$ cat src/rtl/pad_pkg.sv
// Shared types and constants for the pad-ring companion logic.
package pad_pkg;

  typedef enum logic [1:0] {
    ST_IN       = 2'd0,
    ST_TURN_OUT = 2'd1,
    ST_OUT      = 2'd2,
    ST_TURN_IN  = 2'd3
  } bus_state_e;

  localparam int IORQ = 0;
  localparam int HALT = 1;
  localparam int M1   = 2;
  localparam int MREQ = 3;
  localparam int RD   = 4;
  localparam int WR   = 5;

  // Strobes are active low, so idle is all ones.
  localparam logic       STROBE_IDLE = 1'b1;
  localparam logic [5:0] CTRL_RST_N  = 6'h3F;

endpackage

$ cat src/rtl/pad_irq_filter.sv
// One interrupt pin: synchroniser chain followed by a change-qualification counter.
module pad_irq_filter #(
  parameter int SYNC_STAGES = 2,
  parameter int FILT_LEN    = 3
) (
  input  logic clk,
  input  logic reset,
  input  logic pin_n_i,
  output logic irq_n_o
);
  localparam int CW = $clog2(FILT_LEN + 1);
  localparam logic [CW-1:0] CNT_LAST = CW'(FILT_LEN - 1);

  logic [SYNC_STAGES-1:0] sync_q;
  logic [CW-1:0]          cnt_q, cnt_d;
  logic                   irq_q, irq_d;
  logic                   s;

  assign s       = sync_q[SYNC_STAGES-1];
  assign irq_n_o = irq_q;

  // The sample that completes FILT_LEN differing samples flips the output.
  always_comb begin
    cnt_d = '0;
    irq_d = irq_q;
    if (s != irq_q) begin
      if (cnt_q == CNT_LAST) irq_d = s;
      else                   cnt_d = cnt_q + 1'b1;
    end
  end

  always_ff @(posedge clk or posedge reset) begin
    if (reset) begin
      sync_q <= '1;
      cnt_q  <= '0;
      irq_q  <= 1'b1;
    end else begin
      sync_q <= {sync_q[SYNC_STAGES-2:0], pin_n_i};
      cnt_q  <= cnt_d;
      irq_q  <= irq_d;
    end
  end

endmodule

$ cat src/rtl/pad_bus_ctrl.sv
// Core-side pad ring companion: interrupt conditioning, registered strobes and
// data-bus direction control with enforced turnaround cycles.
module pad_bus_ctrl
  import pad_pkg::*;
#(
  parameter int ADDR_W      = 16,
  parameter int DATA_W      = 8,
  parameter int CTRL_W      = 6,
  parameter int N_IRQ       = 2,
  parameter int SYNC_STAGES = 2,
  parameter int FILT_LEN    = 3,
  parameter int TURN_CYCLES = 1
) (
  input  logic              clk,
  input  logic              reset,
  input  logic [N_IRQ-1:0]  pad_irq_n,
  output logic [N_IRQ-1:0]  irq_n,
  output logic              nmi_pending,
  input  logic              nmi_ack,
  input  logic [ADDR_W-1:0] addr,
  input  logic [CTRL_W-1:0] ctrl_n,
  output logic [ADDR_W-1:0] pad_addr,
  output logic [CTRL_W-1:0] pad_ctrl_n,
  input  logic [DATA_W-1:0] data_out,
  input  logic              data_out_en,
  output logic              drive_ready,
  output logic [DATA_W-1:0] pad_data_o,
  output logic              pad_data_oe,
  input  logic [DATA_W-1:0] pad_data_i,
  output logic [DATA_W-1:0] data_in
);
  localparam int TW = (TURN_CYCLES > 1) ? $clog2(TURN_CYCLES) : 1;
  localparam logic [TW-1:0] TC_LAST = TW'(TURN_CYCLES - 1);

  logic [ADDR_W-1:0] addr_q;
  logic [CTRL_W-1:0] ctrl_q;
  logic [DATA_W-1:0] dout_q, din_q;
  logic              irq0_prev_q, nmi_q, nmi_d;
  logic              drive_q;
  bus_state_e        state_q, state_d;
  logic [TW-1:0]     tcnt_q, tcnt_d;

  for (genvar g = 0; g < N_IRQ; g++) begin : g_irq
    pad_irq_filter #(.SYNC_STAGES(SYNC_STAGES), .FILT_LEN(FILT_LEN)) u_filt (
      .clk     (clk),
      .reset   (reset),
      .pin_n_i (pad_irq_n[g]),
      .irq_n_o (irq_n[g])
    );
  end

  // A fresh filtered falling edge beats a simultaneous acknowledge.
  always_comb begin
    nmi_d = nmi_q;
    if (irq0_prev_q && !irq_n[0]) nmi_d = 1'b1;
    else if (nmi_ack)             nmi_d = 1'b0;
  end

  always_comb begin
    state_d = state_q;
    tcnt_d  = tcnt_q;
    case (state_q)
      ST_IN: if (data_out_en) begin
        state_d = ST_TURN_OUT;
        tcnt_d  = '0;
      end
      ST_TURN_OUT: begin
        if (!data_out_en)          state_d = ST_IN;
        else if (tcnt_q == TC_LAST) state_d = ST_OUT;
        else                        tcnt_d  = tcnt_q + 1'b1;
      end
      ST_OUT: if (!data_out_en) begin
        state_d = ST_TURN_IN;
        tcnt_d  = '0;
      end
      ST_TURN_IN: begin
        if (tcnt_q == TC_LAST) state_d = ST_IN;
        else                   tcnt_d  = tcnt_q + 1'b1;
      end
      default: state_d = ST_IN;
    endcase
  end

  // Output enable is a flop decoded from next state, never core-driven directly.
  always_ff @(posedge clk or posedge reset) begin
    if (reset) begin
      addr_q      <= '0;
      ctrl_q      <= {CTRL_W{STROBE_IDLE}};
      dout_q      <= '0;
      din_q       <= '0;
      irq0_prev_q <= 1'b1;
      nmi_q       <= 1'b0;
      drive_q     <= 1'b0;
      state_q     <= ST_IN;
      tcnt_q      <= '0;
    end else begin
      addr_q      <= addr;
      ctrl_q      <= ctrl_n;
      dout_q      <= data_out;
      irq0_prev_q <= irq_n[0];
      nmi_q       <= nmi_d;
      drive_q     <= (state_d == ST_OUT);
      state_q     <= state_d;
      tcnt_q      <= tcnt_d;
      if (state_q == ST_IN) din_q <= pad_data_i;
    end
  end

  assign pad_addr    = addr_q;
  assign pad_ctrl_n  = ctrl_q;
  assign pad_data_o  = dout_q;
  assign data_in     = din_q;
  assign nmi_pending = nmi_q;
  assign pad_data_oe = drive_q;
  assign drive_ready = drive_q;

endmodule
$ cat config.mk
export PLATFORM = asap7
export DESIGN_NAME = pad_bus_ctrl
export DESIGN_NICKNAME = d
export VERILOG_FILES = /design/src/rtl/pad_pkg.sv /design/src/rtl/pad_irq_filter.sv /design/src/rtl/pad_bus_ctrl.sv
export SDC_FILE = /design/constraint.sdc
export NUM_CORES = 1
export LEC_CHECK = 0
export BUFFER_PORTS_ARGS = -buffer_cell BUFx4_ASAP7_75t_R
export CAP_MARGIN = 0
export CORE_ASPECT_RATIO = 0.6
export CORE_MARGIN = 2.5
export CORE_UTILIZATION = 44
export CORNER = TC
export CTS_CLUSTER_DIAMETER = 30
export CTS_CLUSTER_SIZE = 8
export DETAILED_ROUTE_END_ITERATION = 16
export PLACE_DENSITY = 0.83
export SYNTH_ARGS = -nofsm -noshare
export SYNTH_HDL_FRONTEND = slang
export SYNTH_SLANG_ARGS = --single-unit
$ cat constraint.sdc
# times in ps, capacitances in fF
create_clock -name clk -period 240 [get_ports clk]
set_input_delay 12 -clock clk [delete_from_list [all_inputs] [get_ports clk]]
set_output_delay 12 -clock clk [all_outputs]
set_load 5 [all_outputs]
* After elaboration in Yosys (flattened, before gate mapping)
Cells that the tools add are included.
** Operators by class
- Reduce and logical (&&, ||, !) cells :: 7
- Equality and inequality tests :: 11
- Mux-type cells :: 17
- Add/sub/neg operators :: 3
** Operators by type and width (count)
- 2-bit two-way mux :: 9
- 2-bit == test (second input constant) :: 5
- 2-bit case mux with 4 select lines :: 1
- 1-bit two-way mux :: 6
- 2-bit inequality test (second input constant) :: 3
- 2-bit by 1-bit adder with 2-bit output (second input constant) :: 2
- 1-bit case mux with 4 select lines :: 1
- 2-bit AND reduction :: 2
- 3-bit AND reduction :: 1
- 2-bit by 1-bit == test with 1-bit output (second input constant) :: 1
- 2-bit logical NOT :: 1
- 1-bit inequality test :: 2
- 2-bit nonzero test :: 1
- 1-bit adder (second input constant) :: 1
- 1-bit logical AND :: 1
- 1-bit logical NOT :: 1
** Storage, ports and cells
- Output and inout port bits :: 43
- Input bits :: 44
- Word-level logic and storage cells :: 53
- Bits in registers :: 54

* Longest topological paths before layout
Gate-level depths: netlist of the first run.
- Word-level depth :: 4
- Depth in mapped cells :: 4
- Mapped depth without buffers :: 3

* Modules after synthesis
From an unflattened synthesis of the first run, not the netlist that was laid out.
** Second synthesis, totals
- Cell total of the unflattened synthesis :: 146
- Area, all modules :: 26.448 µm²
** By module, submodules not included
- pad_bus_ctrl :: times used 1, sequential area each 16.300 µm², area each 20.820 µm², cells an instance 112
- pad_irq_filter :: times used 2, sequential area each 1.895 µm², area each 2.814 µm², cells an instance 17

* Worst setup path after synthesis of the first run
OpenSTA, ideal clock, no wires.
- Path kind :: register to register
- Start :: register state_q[1]
- End :: register din_q[0], in the netlist data_in[0]
- Data required time :: 221.2 ps
- Period minus slack after synthesis :: 177.9 ps
- Slack :: 62.1 ps
- Arrival :: 159.2 ps
- Stages on the path, launching flop included :: 4
- Buffers on the path :: 1
- Library setup time :: 18.8 ps
- Cells stage by stage :: DFFASRHQNx1 > NAND2x2 > BUFx6f > OA21x2
** On the way
- Longest elaborated chain between the ends :: 1
** RTL lines
- start, declared :: RTL line pad_bus_ctrl.sv:40 : bus_state_e state_q, state_d;
- start signal, assigned :: RTL line pad_bus_ctrl.sv:103 : state_q <= state_d;
- 2-bit logical NOT :: RTL line pad_bus_ctrl.sv:105 : if (state_q == ST_IN) din_q <= pad_data_i;
- end signal, assigned :: RTL line pad_bus_ctrl.sv:105
- end, declared :: RTL line pad_bus_ctrl.sv:37 : logic [DATA_W-1:0] dout_q, din_q;
Every way passes these cells.
A chain may end at the register's enable or synchronous reset.

* Worst setup path after layout of the first run
- Start :: register g_irq[0].u_filt.irq_q
- End :: output port irq_n[0]
** RTL lines
- start, declared :: RTL line pad_irq_filter.sv:16 : logic irq_q, irq_d;
- start signal, assigned :: RTL line pad_irq_filter.sv:40 : irq_q <= irq_d;
- end, declared :: RTL line pad_bus_ctrl.sv:17 : output logic [N_IRQ-1:0] irq_n,
No word-level cell between the ends.

==> metrics.cfg, run 1 <==
[clocking]
clock-sinks=53
clk_latency_ps=57
cts_tree=built
cts_setup_buffers=0
cts_root_buf=BUFx2
clkTransAtPathRegs_ps=47
cts_made_buffers=5
clock_path_buffers=2
cts-htree-levels=2

[route]
first_pass_iters=4
drt-total-wl_um=852
via_per_inst=5.184
dr.first_iter.drc_count=47
wl_per_cell_um=1.889
postRouteAntennaNets=0
vias=2338
drc=0

[synth]
synth.most_common_cell=DFFASRHQNx1
syn_area_um2=26.33
yosysTopAreaCell=DFFASRHQNx1
synth_cell_type_count=15
yosys-top-cells-count=DFFASRHQNx1 (53), INVx1 (50), OA21x2 (11)
synth_top_area_share_pct=76.30
ys.flop_type=DFFASRHQNx1
synth_seq_cells=53
yosysWarningCount=1
synthArstFlopShare_pct=100.0
avgSynthCellArea_um2=0.1829
synthCells=144
yosysSeqAreaShare_pct=76.30
synth.area.top_cells=DFFASRHQNx1 (76%), INVx1 (8.3%), OA21x2 (4.3%), NAND2x1 (2.7%), AND3x1 (2.0%)

[worst_hold_path]
hp-class=primary input to flop

[global_route]
grt_overflow=0
grt_first_pass_wirelength_um=1170
grt_pass1_vias=2216
grt_max_degree=26
grt_use_total_pct=5.610

[timing]
tightestPinTransition_ps=75.58
setup-tns-final_ps=0
setup_viol=0
slew_violations=0
skew_ps=6.248
post-route-min-period_ps=208.7
hold_violations=0
fin_crit_sh_pct=86.96
rsz0062_at_grt=no
fin_ws_ps=31.29
slew_headroom_pct=76.38
fmax_mhz=4791

[pwr]
switching_share_pct=36.49
p_int_mw=0.5109
power_density_nw_per_um2=16760
p_switching_mw=0.2935
ir_drop_mv=7.510
power.leakage_nw=33.56
p_clk_share_pct=14.8
seq_power_share_pct=42.1
pwr-share-comb_pct=43.1

[floorplan]
initial_utilization_pct=46.74
io_pins=87
die_h_um=10.99
rows=21
die_w_um=14.99
coreArea_um2=56.34
dieArea_um2=164.7

[place]
gp_congestion=0.5175
pre_cts_slack_ps=57.38
placed_cells_incl_taps=322
io_buffers=86
hpwl_um=540.3
placed_area_um2=38.49

[cells_and_area]
syn_to_final_growth_pct=82.28
final_cells=451
design_area_um2=48.00
final_util_pct=85.20
final_nets=452
antenna_cells=0
final_layout_size_suffix_gt1_share_pct=57.46

[setup_path]
worst-endpoint-arrival_ps=197
critPathLaunchType=flop
endpoint_kind=output pin
cp.required_ps=228
crit_fanout=3
worst-setup-path-type=flop to output pin

[job]
maxCapViolCount=0

[run_status]
status=complete, no violations

-- path summary, 6_finish.rpt --
kind / from / end / slack, ps / depth (start not counted)
min: addr[13] / pad_addr[13] / 4 / 4
min in group asynchronous: reset / pad_addr[6] / 15 / 5
min reg2reg: g_irq[0].u_filt.sync_q[0] / g_irq[0].u_filt.sync_q[1] / 45 / 1
max: g_irq[0].u_filt.irq_n_o / irq_n[0] / 31 / 2
max in group asynchronous: reset / pad_ctrl_n[4] / 129 / 6
max reg2reg: state_q[1] / data_in[2] / 47 / 2
-- layout by cell type (no fill, tap or decap) --
master / instances
NAND2x2: 1
AND3x1: 6
DFFASRHQNx1: 53
BUFx3: 1
INVx1: 49
OAI22x1: 1
XNOR2x2: 1
BUFx2: 127
INVx2: 1
OA21x2: 11
BUFx6f: 1
AO21x1: 1
XOR2x2: 2
AND2x2: 2
BUFx4: 86
NAND2x1: 8
TIEHIx1: 53
NOR2x1: 3
INVx3: 1
BUFx8: 1
-- power by group through the flow --
stage               Sequential [mW]  Combinational [mW]  Clock (mW)
finish                        0.339               0.346       0.119
global route                  0.341               0.362       0.125
CTS                           0.338               0.340       0.120
detailed placement            0.345               0.310           0
global placement              0.345               0.305           0
floorplan                     0.340               0.220           0
-- stage by stage --
step	hold slack (ps)	power [mW]
2_1_floorplan	1.624	0.5608
3_3_place_gp	24.55	0.6496
3_5_place_dp	24.62	0.6554
4_1_cts	-12.85	0.7979
5_1_grt	1.911	0.8286
6_report	4.207	0.8044
-- state kept, by name, indices dropped and copies added, names as in the netlist --
signal and cells:
data_in 8, drive_ready 1, g_irq.u_filt.cnt_q 4, g_irq.u_filt.irq_n_o 2
g_irq.u_filt.sync_q 4, irq0_prev_q 1, nmi_pending 1, pad_addr 16
pad_ctrl_n 6, pad_data_o 8, state_q 2
-- layer usage --
layer / global-route usage (%) / up-vias / wire length [µm]
M7: 0 / - / 0
M6: 0 / 0 / 0
M5: 2.050 / 0 / 53
M4: 4.480 / 41 / 129
M3: 11.05 / 186 / 404
M2: 10.06 / 1240 / 264
M1: - / 871 / -
-- kinds of logic (layout without fill, tap and decap cells) --
logic type / Yosys count / in the layout / share of synthesized area (%)
other: 1 / 53 / 0.1661
and+or+nand+nor: 20 / 20 / 6.866
buffers and inverters: 54 / 267 / 9.690
xor gates and xnor gates: 3 / 3 / 1.827
AOI/OAI and AO/OA: 13 / 13 / 5.150
DFF: 53 / 53 / 76.30
-- repair_timing --
item / 4_1_cts / 5_1_grt
hold endpoints to repair: 57 / 20
resized for setup: 0 / 0
hold buffers: 101 / 20
-- layout make-up --
type / count / area, µm²
flip-flops and latches: 53 / 20.09
repair buffers: 209 / 17.83
fillers: 197 / 8.340
multi-input cells: 36 / 3.645
tie cells: 53 / 2.318
inverters: 50 / 2.202
well taps: 42 / 1.225
clock buffers: 7 / 0.6124
clock inverters: 1 / 0.07290
-- worst max-delay path, stage by stage (launching register included) --
cell and delay [ps]:
DFFASRHQNx1 77, INVx1 26, BUFx4 36
No activity file was read; power rests on OpenSTA's default activity.
==> inputs of run 2 (changes only) <==
--- a/config.mk
+++ b/config.mk
@@ -9,12 +9,13 @@
 export CAP_MARGIN = 0
 export CORE_ASPECT_RATIO = 0.6
 export CORE_MARGIN = 2.5
-export CORE_UTILIZATION = 44
+export CORE_UTILIZATION = 50
 export CORNER = TC
+export CTS_BUF_LIST = BUFx2_ASAP7_75t_R BUFx4_ASAP7_75t_R BUFx8_ASAP7_75t_R
 export CTS_CLUSTER_DIAMETER = 30
 export CTS_CLUSTER_SIZE = 8
 export DETAILED_ROUTE_END_ITERATION = 16
-export PLACE_DENSITY = 0.83
+export PLACE_DENSITY = 0.89
 export SYNTH_ARGS = -nofsm -noshare
 export SYNTH_HDL_FRONTEND = slang
 export SYNTH_SLANG_ARGS = --single-unit
==> constraint.sdc (replaced) <==
# times in ps, capacitances in fF
create_clock -name clk -period 260 [get_ports clk]
set_input_delay 13 -clock clk [delete_from_list [all_inputs] [get_ports clk]]
set_output_delay 13 -clock clk [all_outputs]
set_load 5 [all_outputs]
==> metrics.cfg, run 2 (synthesized netlist as in run 1, its figures left out) <==
[run_status]
status=complete, no violations

[route]
m3_length_um=491
vias=2477
dr.first_iter.drc_count=91
wl_m2_um=279
drc=0
dr_wl_m4_um=165
wl_per_cell_um=2.242
first_pass_iters=4
via_per_inst=5.554
postRouteAntennaNets=0
drt-total-wl_um=1000

[cells_and_area]
largest_reg_flops=16
antenna_cells=0
final_cells=446
design_area_um2=47.68
final_nets=449
final_layout_size_suffix_gt1_share_pct=57.14
final_common_cell=BUFx2
syn_to_final_growth_pct=81.07
fillers=115
final_cell_mix=BUFx2 (123), BUFx4 (86), DFFASRHQNx1 (53), TIEHIx1 (53), INVx1 (49)

[timing]
setup_viol=0
fin_crit_sh_pct=83.85
hold_ws_ps=0.6795
skew_ps=6.384
tightestPinTransition_ps=94.94
rsz0062_at_grt=no
hold_violations=0
slew_headroom_pct=70.33
post-route-min-period_ps=218.0
slew_violations=0
fmax_mhz=4587
setup-tns-final_ps=0

[setup_path]
critPathLaunchType=flop
rr_endpoint=data_in[6]
crit_slowest_cell=DFFASRHQNx1
path_depth=2
worst-setup-path-type=flop to output pin
cpLargestDelayFamily=flip-flops
crit_buf_inv=2
endpoint_kind=output pin
cp.required_ps=247
crit_fanout=3
r2r-start=state_q[1]
r2r_slack_ps=63
path_cells=INVx1 > BUFx4
max_stage_delay_ps=79
worst-endpoint-arrival_ps=205
ff2ff_path_depth=2

[pwr]
seq_power_share_pct=41.7
power_density_nw_per_um2=15870
switching_share_pct=37.98
p_clk_share_pct=14.9
p_int_mw=0.4691
p_switching_mw=0.2873
power.leakage_nw=33.29
ir_drop_mv=7.857
pwr-share-comb_pct=43.4

[place]
gp_congestion=0.5161
placed_cells_incl_taps=320
hpwl_um=538.9
placed_area_um2=38.37
io_buffers=86

[worst_hold_path]
hp-class=primary input to async pin

[global_route]
grt_first_pass_wirelength_um=1232
grt_overflow=0
grt_max_degree=29
grt_pass1_vias=2260
grt_use_total_pct=6.422

[clocking]
cts_tree=built
clkTransAtPathRegs_ps=49
clock-sinks=53
clk_latency_ps=59
cts_root_buf=BUFx2
cts-htree-levels=2
clock_path_buffers=2
cts_made_buffers=5
cts_setup_buffers=0
hold_buffers=101
ctsResizeCount=0

[floorplan]
io_pins=87
dieArea_um2=152.6
die_w_um=14.37
coreArea_um2=50.16
rows=20
initial_utilization_pct=52.50
die_h_um=10.62

[job]
maxCapViolCount=0

[run 2: changes by cell type in the layout (fill, tap and decap cells not counted)]
cell / before / now
BUFx2: 127 / 123
BUFx3: 1 / 2
BUFx6f: 1 / 0
INVx2: 1 / 2
INVx3: 1 / 0
INVx5: 0 / 1
[run 2: power by group through the flow]
| stage | Sequential [mW] | Combinational, mW | Clock [mW] |
|---|---|---|---|
| after floorplan | 0.314 | 0.203 | 0 |
| after global placement | 0.318 | 0.280 | 0 |
| after detailed placement | 0.320 | 0.287 | 0 |
| after CTS | 0.312 | 0.314 | 0.110 |
| after global routing | 0.317 | 0.342 | 0.117 |
| final | 0.315 | 0.329 | 0.113 |
[run 2: worst max-delay path by stage]
stage	start	slack (ps)	to
finish	g_irq[0].u_filt.irq_n_o	42	irq_n[0]
global route	g_irq[0].u_filt.irq_n_o	34	irq_n[0]
CTS	g_irq[0].u_filt.irq_n_o	46	irq_n[0]
detailed placement	state_q[1]	76	data_in[3]
global placement	state_q[1]	82	data_in[6]
floorplan	reset	23	g_irq[0].u_filt.irq_n_o
[run 2: worst min-delay path, stage by stage]
cell   delay, ps
BUFx2         15
BUFx4         24
INVx2          8
BUFx3         38
[run 2: area by class of cell]
type,count,area [µm²],share of cell area (%)
clock inverters,2,0.1604,0.3364
multi-input cells,36,3.645,7.645
clock buffers,6,0.5395,1.131
tie cells,53,2.318,4.862
well taps,40,1.166,2.446
inverters,50,2.202,4.618
flip-flops and latches,53,20.09,42.14
repair buffers,206,17.55,36.82
[run 2: stage by stage]
| stage | power (mW) | util [%] | worst slack (ps) |
|---|---|---|---|
| 5_1_grt | 0.7760 | 95.06 | 34.03 |
| 4_1_cts | 0.7366 | 92.59 | 46.07 |
| 3_3_place_gp | 0.5987 | 76.51 | 81.55 |
| 2_1_floorplan | 0.5177 | - | 22.74 |
| 3_5_place_dp | 0.6061 | 76.51 | 75.65 |
| 6_report | 0.7565 | 95.06 | 42.00 |
[run 2: metal layers]
| layer | global-route usage [%] | vias up | share of wire [%] |
|---|---|---|---|
| M7 | 0 | - | 0 |
| M6 | 0 | 0 | 0 |
| M5 | 1.893 | 0 | 6.3 |
| M4 | 4.966 | 51 | 17 |
| M3 | 13.59 | 277 | 49 |
| M2 | 10.97 | 1284 | 28 |
| M1 | - | 865 | - |
==> inputs of run 3 (changes only) <==
--- a/config.mk
+++ b/config.mk
@@ -9,13 +9,13 @@
 export CAP_MARGIN = 0
 export CORE_ASPECT_RATIO = 0.6
 export CORE_MARGIN = 2.5
-export CORE_UTILIZATION = 50
+export CORE_UTILIZATION = 45
 export CORNER = TC
 export CTS_BUF_LIST = BUFx2_ASAP7_75t_R BUFx4_ASAP7_75t_R BUFx8_ASAP7_75t_R
 export CTS_CLUSTER_DIAMETER = 30
 export CTS_CLUSTER_SIZE = 8
 export DETAILED_ROUTE_END_ITERATION = 16
-export PLACE_DENSITY = 0.89
+export PLACE_DENSITY = 0.85
 export SYNTH_ARGS = -nofsm -noshare
 export SYNTH_HDL_FRONTEND = slang
 export SYNTH_SLANG_ARGS = --single-unit
==> constraint.sdc (replaced) <==
# times in ps, capacitances in fF
create_clock -name clk -period 190 [get_ports clk]
set_input_delay 9.5 -clock clk [delete_from_list [all_inputs] [get_ports clk]]
set_output_delay 9.5 -clock clk [all_outputs]
set_load 5 [all_outputs]
==> metrics.cfg, run 3 (synthesized netlist as in run 1, its figures left out) <==
[pwr]
total_power_mw=1.076
power_density_nw_per_um2=21480
ir_drop_mv=11.17
power.leakage_nw=35.82

[clocking]
cts-htree-levels=2
clock-sinks=53
cts_root_buf=BUFx2
cts_tree=built
clk_latency_ps=58
clkTransAtPathRegs_ps=50
clock_path_buffers=2
cts_made_buffers=5

[route]
dr.first_iter.drc_count=68
first_pass_iters=4
drc=0
vias=2575
drt-total-wl_um=972
dr_wl_m4_um=149
m3_length_um=478
via_per_inst=5.398
postRouteAntennaNets=0
wl_per_cell_um=2.038
dr.max_layer_used=M5
wl_m2_um=302

[cells_and_area]
final_layout_size_suffix_gt1_share_pct=60.23
multi_input_area_um2=3.645
final_common_cell=BUFx2
regArea_um2=20.09
antenna_cells=0
fillers=166
largest_reg_flops=16
final_cell_mix=BUFx2 (143), BUFx4 (82), DFFASRHQNx1 (53), TIEHIx1 (53), INVx1 (48)
syn_to_final_growth_pct=90.26
final_nets=478
final_cells=477

[setup_path]
worst-setup-path-type=flop to output pin
worst-endpoint-arrival_ps=179
critPathLaunchType=flop
cp.required_ps=181
endpoint_kind=output pin
crit_fanout=3

[timing]
setup-tns-final_ps=0
post-route-min-period_ps=188.3
slew_violations=0
fin_ws_ps=1.742
skew_ps=6.646
setup_viol=0
fmax_mhz=5312
hold_violations=0
tightestPinTransition_ps=76.44
slew_headroom_pct=76.11
fin_crit_sh_pct=99.08

[global_route]
grt_use_total_pct=5.983
grt_pass1_vias=2324
grt_overflow=0
grt_first_pass_wirelength_um=1232
grt_max_degree=22

[floorplan]
io_pins=87
coreArea_um2=55.72
rows=21
die_w_um=14.88
die_h_um=10.93
dieArea_um2=162.5
initial_utilization_pct=47.25

[run_status]
status=complete, no violations

[place]
hpwl_um=542.3
pre_cts_slack_ps=18.79
placed_cells_incl_taps=323
io_buffers=86
gp_congestion=0.5001

[worst_hold_path]
hp-class=primary input to flop

[job]
maxCapViolCount=0

[run 3: critical path, stage by stage (launching register included)]
cell	delay, ps
DFFASRHQNx1	75
INVx2	20
BUFx4f	25
[run 3: power by group]
| group | internal [mW] | total [mW] | switching [mW] |
|---|---|---|---|
| Clock | 0.0380 | 0.144 | 0.106 |
| Combinational | 0.261 | 0.511 | 0.250 |
| Sequential | 0.373 | 0.421 | 0.0476 |
| Total | 0.673 | 1.08 | 0.403 |
[run 3: area by class of cell]
cell class	instances	share of cell area, %
tie cells	53	4.627
well taps	42	2.445
clock buffers	6	0.8731
clock inverters	2	0.3492
flip-flops and latches	53	40.10
repair buffers	235	39.90
multi-input cells	36	7.276
inverters	50	4.424
[run 3: metal layers]
| metal | GRT usage, % | up-vias |
|---|---|---|
| M7 | 0 | - |
| M6 | 0 | 0 |
| M5 | 2.019 | 0 |
| M4 | 4.673 | 38 |
| M3 | 12.35 | 246 |
| M2 | 10.31 | 1368 |
| M1 | - | 923 |
[run 3: path summary, 6_finish.rpt]
| kind | startpoint | end | slack (ps) | cells after the start |
|---|---|---|---|---|
| worst max register to register | state_q[0] | data_in[1] | 12 | 2 |
| worst min-delay path | addr[0] | pad_addr[0] | 0.8 | 4 |
| worst min register to register | g_irq[1].u_filt.sync_q[0] | g_irq[1].u_filt.sync_q[1] | 40 | 1 |
| worst max-delay path | g_irq[0].u_filt.irq_n_o | irq_n[0] | 2 | 2 |
| max in group asynchronous | reset | g_irq[0].u_filt.sync_q[1] | 113 | 6 |
| min in group asynchronous | reset | pad_ctrl_n[2] | 4 | 5 |
[run 3: stage by stage]
step	util [%]	hold slack [ps]	instance area, µm²
2_1_floorplan	-	-0.8761	28.62
3_3_place_gp	69.34	22.05	38.64
3_5_place_dp	69.34	22.12	38.64
4_1_cts	84.01	-15.42	46.82
5_1_grt	89.90	-1.484	50.10
6_report	89.90	0.8097	50.10
[run 3: what timing repair did]
action | in CTS | in global routing
pin swaps | 0 | 0
hold buffers | 101 | 36
setup buffers | 2 | 7
setup endpoints to repair | 2 | 8
hold endpoints to repair | 57 | 28
resized for setup | 2 | 3
